$ cat src/rtl/proc_pkg.sv
// Shared definitions for the 16-bit simple processor: opcodes, sequencer
// states, ALU selects and register-field width.
package proc_pkg;

    localparam int REG_W = 3;

    localparam logic [2:0] OP_MV   = 3'b000;
    localparam logic [2:0] OP_MVI  = 3'b001;
    localparam logic [2:0] OP_ADD  = 3'b010;
    localparam logic [2:0] OP_SUB  = 3'b011;
    localparam logic [2:0] OP_MVNZ = 3'b100;

    localparam logic [1:0] ALU_ADD = 2'b00;
    localparam logic [1:0] ALU_SUB = 2'b01;

    typedef enum logic [1:0] {
        T0 = 2'd0,
        T1 = 2'd1,
        T2 = 2'd2,
        T3 = 2'd3
    } state_e;

endpackage

$ cat src/rtl/dec3to8.sv
// 3-bit binary to 8-bit one-hot decoder with enable; all-zero when disabled.
module dec3to8
    import proc_pkg::*;
(
    input  logic             en,
    input  logic [REG_W-1:0] sel,
    output logic [7:0]       onehot
);

    always_comb begin
        onehot = '0;
        if (en) onehot[sel] = 1'b1;
    end

endmodule

$ cat src/rtl/control_unit.sv
// Multi-cycle T0..T3 instruction sequencer for the 16-bit simple processor.
// Define CONTROL_MVNZ_EN to decode opcode 100 as mvnz Rx,Ry (else illegal).
module control_unit
    import proc_pkg::*;
#(
    parameter int DATA_W = 16,
    parameter int NREGS  = 8
) (
    input  logic              Clock,
    input  logic              Reset,
    input  logic              Run,
    input  logic [DATA_W-1:0] DIN,
    input  logic              G_zero,
    output logic              IRin,
    output logic [NREGS-1:0]  Rin,
    output logic [NREGS-1:0]  Rout,
    output logic              Ain,
    output logic              Gin,
    output logic              Gout,
    output logic              DINout,
    output logic [1:0]        Operacao,
    output logic              Done
);

    state_e           state_q, state_d;
    logic [8:0]       ir_q, ir_d;
    logic [2:0]       opcode;
    logic [REG_W-1:0] reg_x, reg_y, rout_sel;
    logic             rin_en, rout_en;
    logic             irin_c, ain_c, gin_c, gout_c, dinout_c, done_c;

    assign opcode = ir_q[8:6];
    assign reg_x  = ir_q[5:3];
    assign reg_y  = ir_q[2:0];

    // Only DIN[8:0] carries an instruction; G_zero matters only with mvnz.
    logic unused_inputs;
`ifdef CONTROL_MVNZ_EN
    assign unused_inputs = ^DIN[DATA_W-1:9];
`else
    assign unused_inputs = ^{DIN[DATA_W-1:9], G_zero};
`endif

    always_comb begin
        state_d  = state_q;
        ir_d     = ir_q;
        irin_c   = 1'b0;
        rin_en   = 1'b0;
        rout_en  = 1'b0;
        rout_sel = reg_y;
        ain_c    = 1'b0;
        gin_c    = 1'b0;
        gout_c   = 1'b0;
        dinout_c = 1'b0;
        done_c   = 1'b0;
        case (state_q)
            T0: begin
                irin_c = Run;
                if (Run) begin
                    ir_d    = DIN[8:0];
                    state_d = T1;
                end
            end
            T1: begin
                state_d = T0;
                done_c  = 1'b1;
                case (opcode)
                    OP_MV: begin
                        rout_en = 1'b1;
                        rin_en  = 1'b1;
                    end
                    OP_MVI: begin
                        dinout_c = 1'b1;
                        rin_en   = 1'b1;
                    end
                    OP_ADD, OP_SUB: begin
                        rout_sel = reg_x;
                        rout_en  = 1'b1;
                        ain_c    = 1'b1;
                        done_c   = 1'b0;
                        state_d  = T2;
                    end
`ifdef CONTROL_MVNZ_EN
                    OP_MVNZ: begin
                        rout_en = !G_zero;
                        rin_en  = !G_zero;
                    end
`endif
                    default: ;
                endcase
            end
            T2: begin
                rout_en = 1'b1;
                gin_c   = 1'b1;
                state_d = T3;
            end
            T3: begin
                gout_c  = 1'b1;
                rin_en  = 1'b1;
                done_c  = 1'b1;
                state_d = T0;
            end
            default: state_d = T0;
        endcase
    end

    // Reset silences every strobe, including the decoder enables.
    dec3to8 u_dec_rin (
        .en     (rin_en && !Reset),
        .sel    (reg_x),
        .onehot (Rin)
    );

    dec3to8 u_dec_rout (
        .en     (rout_en && !Reset),
        .sel    (rout_sel),
        .onehot (Rout)
    );

    assign IRin     = irin_c   && !Reset;
    assign Ain      = ain_c    && !Reset;
    assign Gin      = gin_c    && !Reset;
    assign Gout     = gout_c   && !Reset;
    assign DINout   = dinout_c && !Reset;
    assign Done     = done_c   && !Reset;
    assign Operacao = (!Reset && opcode == OP_SUB) ? ALU_SUB : ALU_ADD;

    always_ff @(posedge Clock) begin
        if (Reset) begin
            state_q <= T0;
            ir_q    <= '0;
        end else begin
            state_q <= state_d;
            ir_q    <= ir_d;
        end
    end

endmodule

$ cat config.mk
export PLATFORM = asap7
export DESIGN_NAME = control_unit
export DESIGN_NICKNAME = d
export VERILOG_FILES = /design/src/rtl/proc_pkg.sv /design/src/rtl/dec3to8.sv /design/src/rtl/control_unit.sv
export SDC_FILE = /design/constraint.sdc
export NUM_CORES = 1
export LEC_CHECK = 0
export CAP_MARGIN = 30
export CORE_UTILIZATION = 45
export CORNER = WC
export DETAILED_ROUTE_END_ITERATION = 12
export DONT_BUFFER_PORTS = 1
export GPL_TIMING_DRIVEN = 0
export PLACE_DENSITY = 0.59
export SLEW_MARGIN = 20
export SYNTH_ARGS = -nofsm -noshare
export SYNTH_HDL_FRONTEND = slang
export SYNTH_SLANG_ARGS = --single-unit
$ cat constraint.sdc
# times in ps, capacitances in fF
create_clock -name Clock -period 510 [get_ports Clock]
set_input_delay 102 -clock Clock [delete_from_list [all_inputs] [get_ports Clock]]
set_output_delay 102 -clock Clock [all_outputs]
set_load 1 [all_outputs]
==> metrics.txt, run 1 <==
I/O Pins 44; Synth cell types 27; CTS sink cnt 11; P_sw 16.0 uW; Area Overhead vs Synth 10.9%; data required time at the worst endpoint ~410 ps; area of the multi-input gates between 7 and 8 um^2; nets 133; Final Hold Fails 0; Skew-Pair Late Insertion Delay 59 ps; top cell type by total area after synthesis DFFHQNx1; Register Area 3.21 um^2; depth of the CTS H-tree 1; grt ovf 0; Final GP Congestion around 0.50; status completed; syn_nets roughly 130; Iteration-0 DRC Markers 66; clk slew on worst S/H paths about 34 ps; Worst IR Drop VDD 0.00144 V; Design Area, Final 14.3 um^2; Setup Crit Path Kind reg -> out; R2R setup slack 183 ps; leakage power slightly below 0.2 uW; HPWL Detailed roughly 190 um; total track usage 0.0578; actual slew at the worst max-slew pin 155 ps; Final Cycle Share 0.969; Place WS 84.6 ps; # fillers 160; share of layout cells above drive strength 1 0.491; CTS Buffer Depth 2; Setup crit end kind output port; unrepaired setup endpoints after global routing false; R2R Path End ir_q[5]$_SDFFE_PP0P_; CP startpoint kind flop; row count 19; #FFs+latches synth 11; vias in the first global route 936; largest net degree at the start of global routing 11; die outline width 7.35 um; Core ar. around 27 um^2; vias ~900; Post-Place Cells 146; Power Density 3660 nW/um^2; critical path arrival 392 ps; Final Critical Period 494 ps; vias per cell 6.01; Gate power share 0.291; critical-path maximum fanout 5; ANT nets after route 0; Max-slew headroom 0.516; Max Cap Viol 0; synthesized area 12.9 um^2; count of warnings emitted by yosys 1; first-pass GRT wire length 387 um; die area approximately 54 um^2; R2R cell count 6; WL/cell 1.56 um; Setup WS post-layout between 15 and 20 ps; syn_area_per_cell 0.119 um^2; Worst setup endpoint Rout[0]; Clk pwr share 0.246; clk root buf BUFx2; part of the power in registers 0.463; PortBufs 0; Hold WC Path Type in -> reg; sequential area share after synthesis 0.249; CP startpoint ir_q[3]$_SDFFE_PP0P_; DRT Wirelength 234 um; fin cells 150; Reg2Reg Launch Point state_q[1]$_SDFFE_PP0P_; CTS Buf Count 3; setup TNS 0 ps; Initial DRT Pass Iterations 3; # DRC 0; Area after DPL ~14 um^2; Antenna diodes 0; post-CTS sizing 0; FMAX 2.02 GHz; Hold Buf Count CTS 0; Synth area leaders DFFHQNx1 25%, AND3x1 7.5%, OA211x2 7.2%, NAND2x1 6.8%, BUFx2 5.6%; Gate Count Post-Synth 108; Pint 36.2 uW; Setup Skew approximately 4.8 ps; post-synth top area share 0.249; switching part of the total power 0.305; # setup viols final 0; Starting Density 0.475; CTS tree done; Final Total Pwr 52.4 uW; Die Y roughly 7.4 um; Max Slew Vio Count 0; # Post-CTS Setup Buffers 0
## metrics by stage
step	util	hold slack, ps
global route	0.527	47.1
floorplan	-	119
finish	0.527	50.4
CTS	0.527	49.1
global placement	0.516	120
detailed placement	0.516	120
## worst max-delay path: stages (launching register included)
cell,delay [ps]
DFFHQNx1,144
CKINVDCx14,23
OR4x2,87
NAND2x2,32
AND3x2,47
## worst min path at each step
| stage | slack, ps | depth (start not counted) | from | to |
|---|---|---|---|---|
| 3_5_place_dp | 120 | 1 | Run | state_q[0]$_SDFFE_PP0P_ |
| 5_1_grt | 47 | 1 | Run | state_q[0]$_SDFFE_PP0P_ |
| 2_1_floorplan | 119 | 2 | ir_q[6]$_SDFFE_PP0P_ | ir_q[6]$_SDFFE_PP0P_ |
| 3_3_place_gp | 120 | 1 | Run | state_q[0]$_SDFFE_PP0P_ |
| 6_report | 50 | 1 | Run | state_q[0]$_SDFFE_PP0P_ |
| 4_1_cts | 49 | 1 | Run | state_q[0]$_SDFFE_PP0P_ |
## per-layer routing
metal,part of all wire,vias up,GRT usage,wire length (um)
M1,-,368,-,-
M2,0.38,455,0.123,89
M3,0.42,56,0.103,98
M4,0.11,22,0.0290,26
M5,0.085,0,0.0296,20
M6,0,0,0,0
M7,0,-,0,0
## cell usage after synthesis
| master | n |
|---|---|
| AND3x1 | 11 |
| DFFHQNx1 | 11 |
| BUFx2 | 10 |
| NAND2x1 | 10 |
| OA211x2 | 8 |
| INVx1 | 7 |
| AND3x2 | 6 |
| AO21x1 | 6 |
| NOR2x1 | 6 |
| AND2x2 | 5 |
| AND4x1 | 4 |
| AND4x2 | 4 |
| BUFx6f | 4 |
| OA21x2 | 3 |
| AND2x6 | 1 |
| AO21x2 | 1 |
| BUFx12f | 1 |
| CKINVDCx14 | 1 |
| INVx2 | 1 |
| INVx5 | 1 |
| NAND2x2 | 1 |
| NAND3x2 | 1 |
| OA22x2 | 1 |
| OR2x2 | 1 |
| OR3x1 | 1 |
| OR4x2 | 1 |
| TIELOx1 | 1 |
## cell families (layout without fill, tap and decap cells)
logic type / after synthesis / count (layout) / share of synthesized area
AOI/OAI and AO/OA: 19 / 19 / 0.156
and+or+nand+nor: 52 / 52 / 0.402
DFF: 11 / 11 / 0.249
buffers and inverters: 25 / 29 / 0.190
other: 1 / 1 / 0.00339
## state kept, by name, summed over array words and instances, names as in the netlist
signal / cells
ir_q: 9
state_q: 2
## power by group through the flow
stage	clock, uW	combinational, uW	sequential, uW
final	12.9	15.3	24.3
after global routing	13.8	16.1	24.4
after CTS	13.1	15.4	24.3
after detailed placement	0	15.3	25.0
after global placement	0	15.2	25.0
after floorplan	0	14.2	24.8
## area by class of cell
class	instances	share of cell area
Tap cell	38	0.0775
Tie cell	1	0.00306
Multi-Input combinational cell	71	0.504
Sequential cell	11	0.224
Clock buffer	4	0.0204
Buffer	15	0.110
Inverter	10	0.0612
## cells in the final DEF, fill, tap and decap left out, types with 3 or more instances in the layout
master,instances
INVx1,7
NOR2x1,6
BUFx2,14
AND4x1,4
DFFHQNx1,11
OA21x2,3
AO21x1,6
NAND2x1,10
AND4x2,4
AND2x2,5
BUFx6f,4
AND3x1,11
OA211x2,8
AND3x2,6
Power figures use the tool's default switching activity.
==> run 2: changes to the inputs <==
MAX_ROUTING_LAYER = M5   (was default)
==> metrics.txt, run 2 (synthesis gave the netlist of run 1 again) <==
nets 133; CP Cell Sequence CKINVDCx14, OR4x2, NAND2x2, AND3x2; commonest non-fill, non-tap cell in the layout BUFx2; Max Cap Viol 0; Setup crit end kind output port; CTS Buffer Depth 2; switching part of the total power 0.305; Slowest-stage cell, CP DFFHQNx1; largest registers ir_q: 9 flops, state_q: 2 flops; die area 54.1 um^2; Reg2Reg Launch Point state_q[1]$_SDFFE_PP0P_; Final Critical Period approximately 490 ps; row count 19; Iteration-0 DRC Markers 70; DRT Wirelength 234 um; R2R cell count 6; total track usage 0.0752; Register Area 3.21 um^2; grt ovf 0; clk slew on worst S/H paths 34 ps; # fillers 160; Final Cycle Share 0.969; leakage power 0.194 uW; R2R setup slack between 150 and 200 ps; clk root buf BUFx2; # Post-CTS Setup Buffers 0; Starting Density 0.475; Pint about 36 uW; Min Hold Slack 50.4 ps; depth of the CTS H-tree 1; PortBufs 0; area of the multi-input gates roughly 7.2 um^2; CTS tree done; Max Slew Vio Count 0; WL/cell approximately 1.6 um; R2R Path End ir_q[5]$_SDFFE_PP0P_; vias per cell 5.98; Antenna diodes 0; largest net degree at the start of global routing 11; Final GP Congestion 0.523; part of the power in registers 0.463; data required time at the worst endpoint 408 ps; Hold Buf Count CTS 0; # setup viols final 0; status completed; Power Density 3660 nW/um^2; vias in the first global route 934; Largest register FFs 9; critical-path maximum fanout 5; Initial DRT Pass Iterations 3; post-CTS sizing 0; actual slew at the worst max-slew pin 155 ps; path length in cells of the critical path 4; Skew-Pair Late Insertion Delay 59 ps; Worst setup endpoint Rout[0]; Max-slew headroom 0.516; Core Util, Final 0.527; FMAX 2.02 GHz; die outline width 7.35 um; most frequent cells in the layout 14 x BUFx2, 11 x AND3x1, 11 x DFFHQNx1; Hold WC Path Type in -> reg; CTS Buf Count 3; CP startpoint kind flop; Die Y 7.35 um; vias roughly 900; unrepaired setup endpoints after global routing false; CP max stage delay 144 ps; Worst IR Drop VDD about 0.0014 V; critical path arrival 392 ps; I/O Pins 44; Setup Crit Path Kind reg -> out; HPWL Detailed 193 um; Largest Register ir_q; ANT nets after route 0; Area Overhead vs Synth 10.9%; Final Hold Fails 0; P_sw 15.9 uW; # DRC 0; Core ar. 27.1 um^2; first-pass GRT wire length just under 400 um; Worst Path Buf+Inv 1; share of layout cells above drive strength 1 0.491; Final Total Pwr 52.4 uW; critical path's top delay family simple AND/OR/NAND/NOR gates; Gate power share 0.291; Setup Skew 4.80 ps; setup TNS 0 ps; Clk pwr share 0.246; CP startpoint ir_q[3]$_SDFFE_PP0P_; CTS sink cnt 11
-- run 2: cell counts in the layout (fill, tap and decap cells not counted) --
No cell type changed its count.
-- run 2: layout make-up --
| type | instances | share of cell area |
|---|---|---|
| inverters | 10 | 0.0612 |
| tie cells | 1 | 0.00306 |
| plain buffers | 15 | 0.110 |
| clock buffers | 4 | 0.0204 |
| multi-input cells | 71 | 0.504 |
| well taps | 38 | 0.0775 |
| flip-flops and latches | 11 | 0.224 |
-- run 2: worst min path at each step --
stage	cells after the start	from	slack [ps]	end
5_1_grt	1	Run	47	state_q[0]$_SDFFE_PP0P_
6_report	1	Run	50	state_q[0]$_SDFFE_PP0P_
2_1_floorplan	2	ir_q[6]$_SDFFE_PP0P_	119	ir_q[6]$_SDFFE_PP0P_
3_5_place_dp	1	Run	120	state_q[0]$_SDFFE_PP0P_
3_3_place_gp	1	Run	120	state_q[0]$_SDFFE_PP0P_
4_1_cts	1	Run	49	state_q[0]$_SDFFE_PP0P_
-- run 2: routing by layer --
metal | track usage | up-vias | routed length (um)
M7 | - | - | 0
M6 | - | 0 | 0
M5 | 0.0288 | 0 | 19
M4 | 0.0242 | 22 | 23
M3 | 0.104 | 56 | 98
M2 | 0.128 | 451 | 93
M1 | - | 368 | -
-- run 2: stage by stage --
stage | area, um^2 | cells | setup slack, ps
2_1_floorplan | 12.9 | 108 | 95.2
3_3_place_gp | 14.0 | 146 | 85.9
3_5_place_dp | 14.0 | 146 | 84.5
4_1_cts | 14.3 | 150 | 14.2
5_1_grt | 14.3 | 150 | 1.77
6_report | 14.3 | 150 | 15.8
-- run 2: power by group through the flow --
stage | Clock (uW) | Sequential (uW) | Combinational [uW]
2_1_floorplan | 0 | 24.8 | 14.2
3_3_place_gp | 0 | 25.0 | 15.2
3_5_place_dp | 0 | 25.0 | 15.3
4_1_cts | 13.1 | 24.3 | 15.4
5_1_grt | 13.8 | 24.4 | 16.1
6_report | 12.9 | 24.3 | 15.2
==> run 3: changes to the inputs <==
CORE_UTILIZATION = 50   (was 45)
PLACE_DENSITY = 0.65   (was 0.59)
==> metrics.txt, run 3 (synthesis gave the netlist of run 1 again) <==
Worst IR Drop VDD 0.00106 V; Die Y 7.08 um; Power Density 3650 nW/um^2; Hold WC Path Type in -> reg; WL M2 93 um; Worst setup endpoint Rout[2]; critical path's top delay family simple AND/OR/NAND/NOR gates; CTS sink cnt 11; post-CTS sizing 0; largest net degree at the start of global routing 11; Clk pwr share 0.240; ANT nets after route 0; depth of the CTS H-tree 1; vias ~860; Setup Skew ~3.2 ps; Post-Place Cells 144; nets 133; # setup viols final 0; R2R Path End ir_q[5]$_SDFFE_PP0P_; I/O Pins 44; Reg2Reg Launch Point state_q[1]$_SDFFE_PP0P_; Starting Density 0.529; fin cells 148; M3 wire len roughly 98 um; Hold Buf Count CTS 0; # DRC 0; die area roughly 50 um^2; # Post-CTS Setup Buffers 0; PortBufs 0; Largest register FFs 9; critical path arrival 390 ps; Largest Register ir_q; R2R setup slack 184 ps; Max-slew headroom 0.523; Setup Crit Path Kind reg -> out; commonest non-fill, non-tap cell in the layout BUFx2; critical-path maximum fanout 5; Max Cap Viol 0; setup TNS 0 ps; leakage power 0.194 uW; path length in cells of the critical path 4; HPWL Detailed around 190 um; largest registers ir_q: 9 flops, state_q: 2 flops; Max Slew Vio Count 0; unrepaired setup endpoints after global routing false; P_sw 15.5 uW; first-pass GRT wire length approximately 370 um; Final Hold Fails 0; Skew-Pair Late Insertion Delay 58 ps; WL M4 14 um; vias in the first global route 863; grt ovf 0; Pint 36.2 uW; share of layout cells above drive strength 1 0.491; Iteration-0 DRC Markers 33; data required time at the worst endpoint roughly 410 ps; Setup crit end kind output port; Final Critical Period 492 ps; CP startpoint kind flop; FMAX 2.03 GHz; Core ar. 24.4 um^2; part of the power in registers 0.467; WL/cell 1.49 um; most frequent cells in the layout 14 x BUFx2, 11 x AND3x1, 11 x DFFHQNx1; Initial DRT Pass Iterations 2; clk root buf BUFx2; CTS tree done; switching part of the total power 0.299; Area Overhead vs Synth 10.4%; R2R cell count 6; row count 18; CP Cell Sequence CKINVDCx14, OR4x2, NAND2x2, AND3x2; clk slew on worst S/H paths 31 ps; Final Cycle Share 0.964; Final GP Congestion 0.551; DRT Wirelength 221 um; CP startpoint ir_q[3]$_SDFFE_PP0P_; Slowest-stage cell, CP DFFHQNx1; Antenna diodes 0; Gate power share 0.293; CTS Buf Count 3; Worst Path Buf+Inv 1; CP max stage delay 143 ps; CTS Buffer Depth 2; vias per cell slightly below 6; actual slew at the worst max-slew pin approximately 150 ps; total track usage 0.0748; die outline width around 7 um; status completed
==> run 3: worst min-delay path by stage <==
| stage | start | end | slack, ps | cells past startpoint |
|---|---|---|---|---|
| 6_report | Run | state_q[0]$_SDFFE_PP0P_ | 53 | 1 |
| 5_1_grt | Run | state_q[0]$_SDFFE_PP0P_ | 49 | 1 |
| 4_1_cts | Run | state_q[0]$_SDFFE_PP0P_ | 51 | 1 |
| 3_5_place_dp | Run | state_q[0]$_SDFFE_PP0P_ | 120 | 1 |
| 3_3_place_gp | Run | state_q[0]$_SDFFE_PP0P_ | 120 | 1 |
| 2_1_floorplan | ir_q[6]$_SDFFE_PP0P_ | ir_q[6]$_SDFFE_PP0P_ | 119 | 2 |
==> run 3: layout make-up <==
cell class,count,area [um^2]
Tap cell,36,1.05
Sequential cell,11,3.21
Fill cell,154,10.2
Tie cell,1,0.0437
Multi-Input combinational cell,71,7.20
Buffer,15,1.57
Clock buffer,4,0.292
Inverter,10,0.875
==> run 3: power by group through the flow <==
stage | clock network, uW | registers [uW] | logic [uW]
global route | 13.4 | 24.4 | 16.1
floorplan | 0 | 24.8 | 14.2
global placement | 0 | 25.0 | 15.2
CTS | 12.8 | 24.3 | 15.3
detailed placement | 0 | 25.0 | 15.3
finish | 12.5 | 24.3 | 15.2
==> run 3: layer usage <==
layer,global-route usage,part of all wire,up-vias
M7,-,0,-
M6,-,0,0
M5,0.0213,0.063,0
M4,0.0192,0.063,23
M3,0.108,0.44,47
M2,0.132,0.42,416
M1,-,-,369
==> run 3: through the flow <==
| step | utilization | cell area (um^2) | worst slack, ps | power (uW) | hold slack [ps] |
|---|---|---|---|---|---|
| 2_1_floorplan | - | 12.9 | 95.2 | 38.9 | 119 |
| 6_report | 0.584 | 14.2 | 18.2 | 52.0 | 53.3 |
| 4_1_cts | 0.584 | 14.2 | 15.2 | 52.4 | 51.5 |
| 3_5_place_dp | 0.572 | 14.0 | 85.8 | 40.3 | 120 |
| 3_3_place_gp | 0.572 | 14.0 | 86.7 | 40.1 | 120 |
| 5_1_grt | 0.584 | 14.2 | 6.18 | 53.9 | 48.9 |
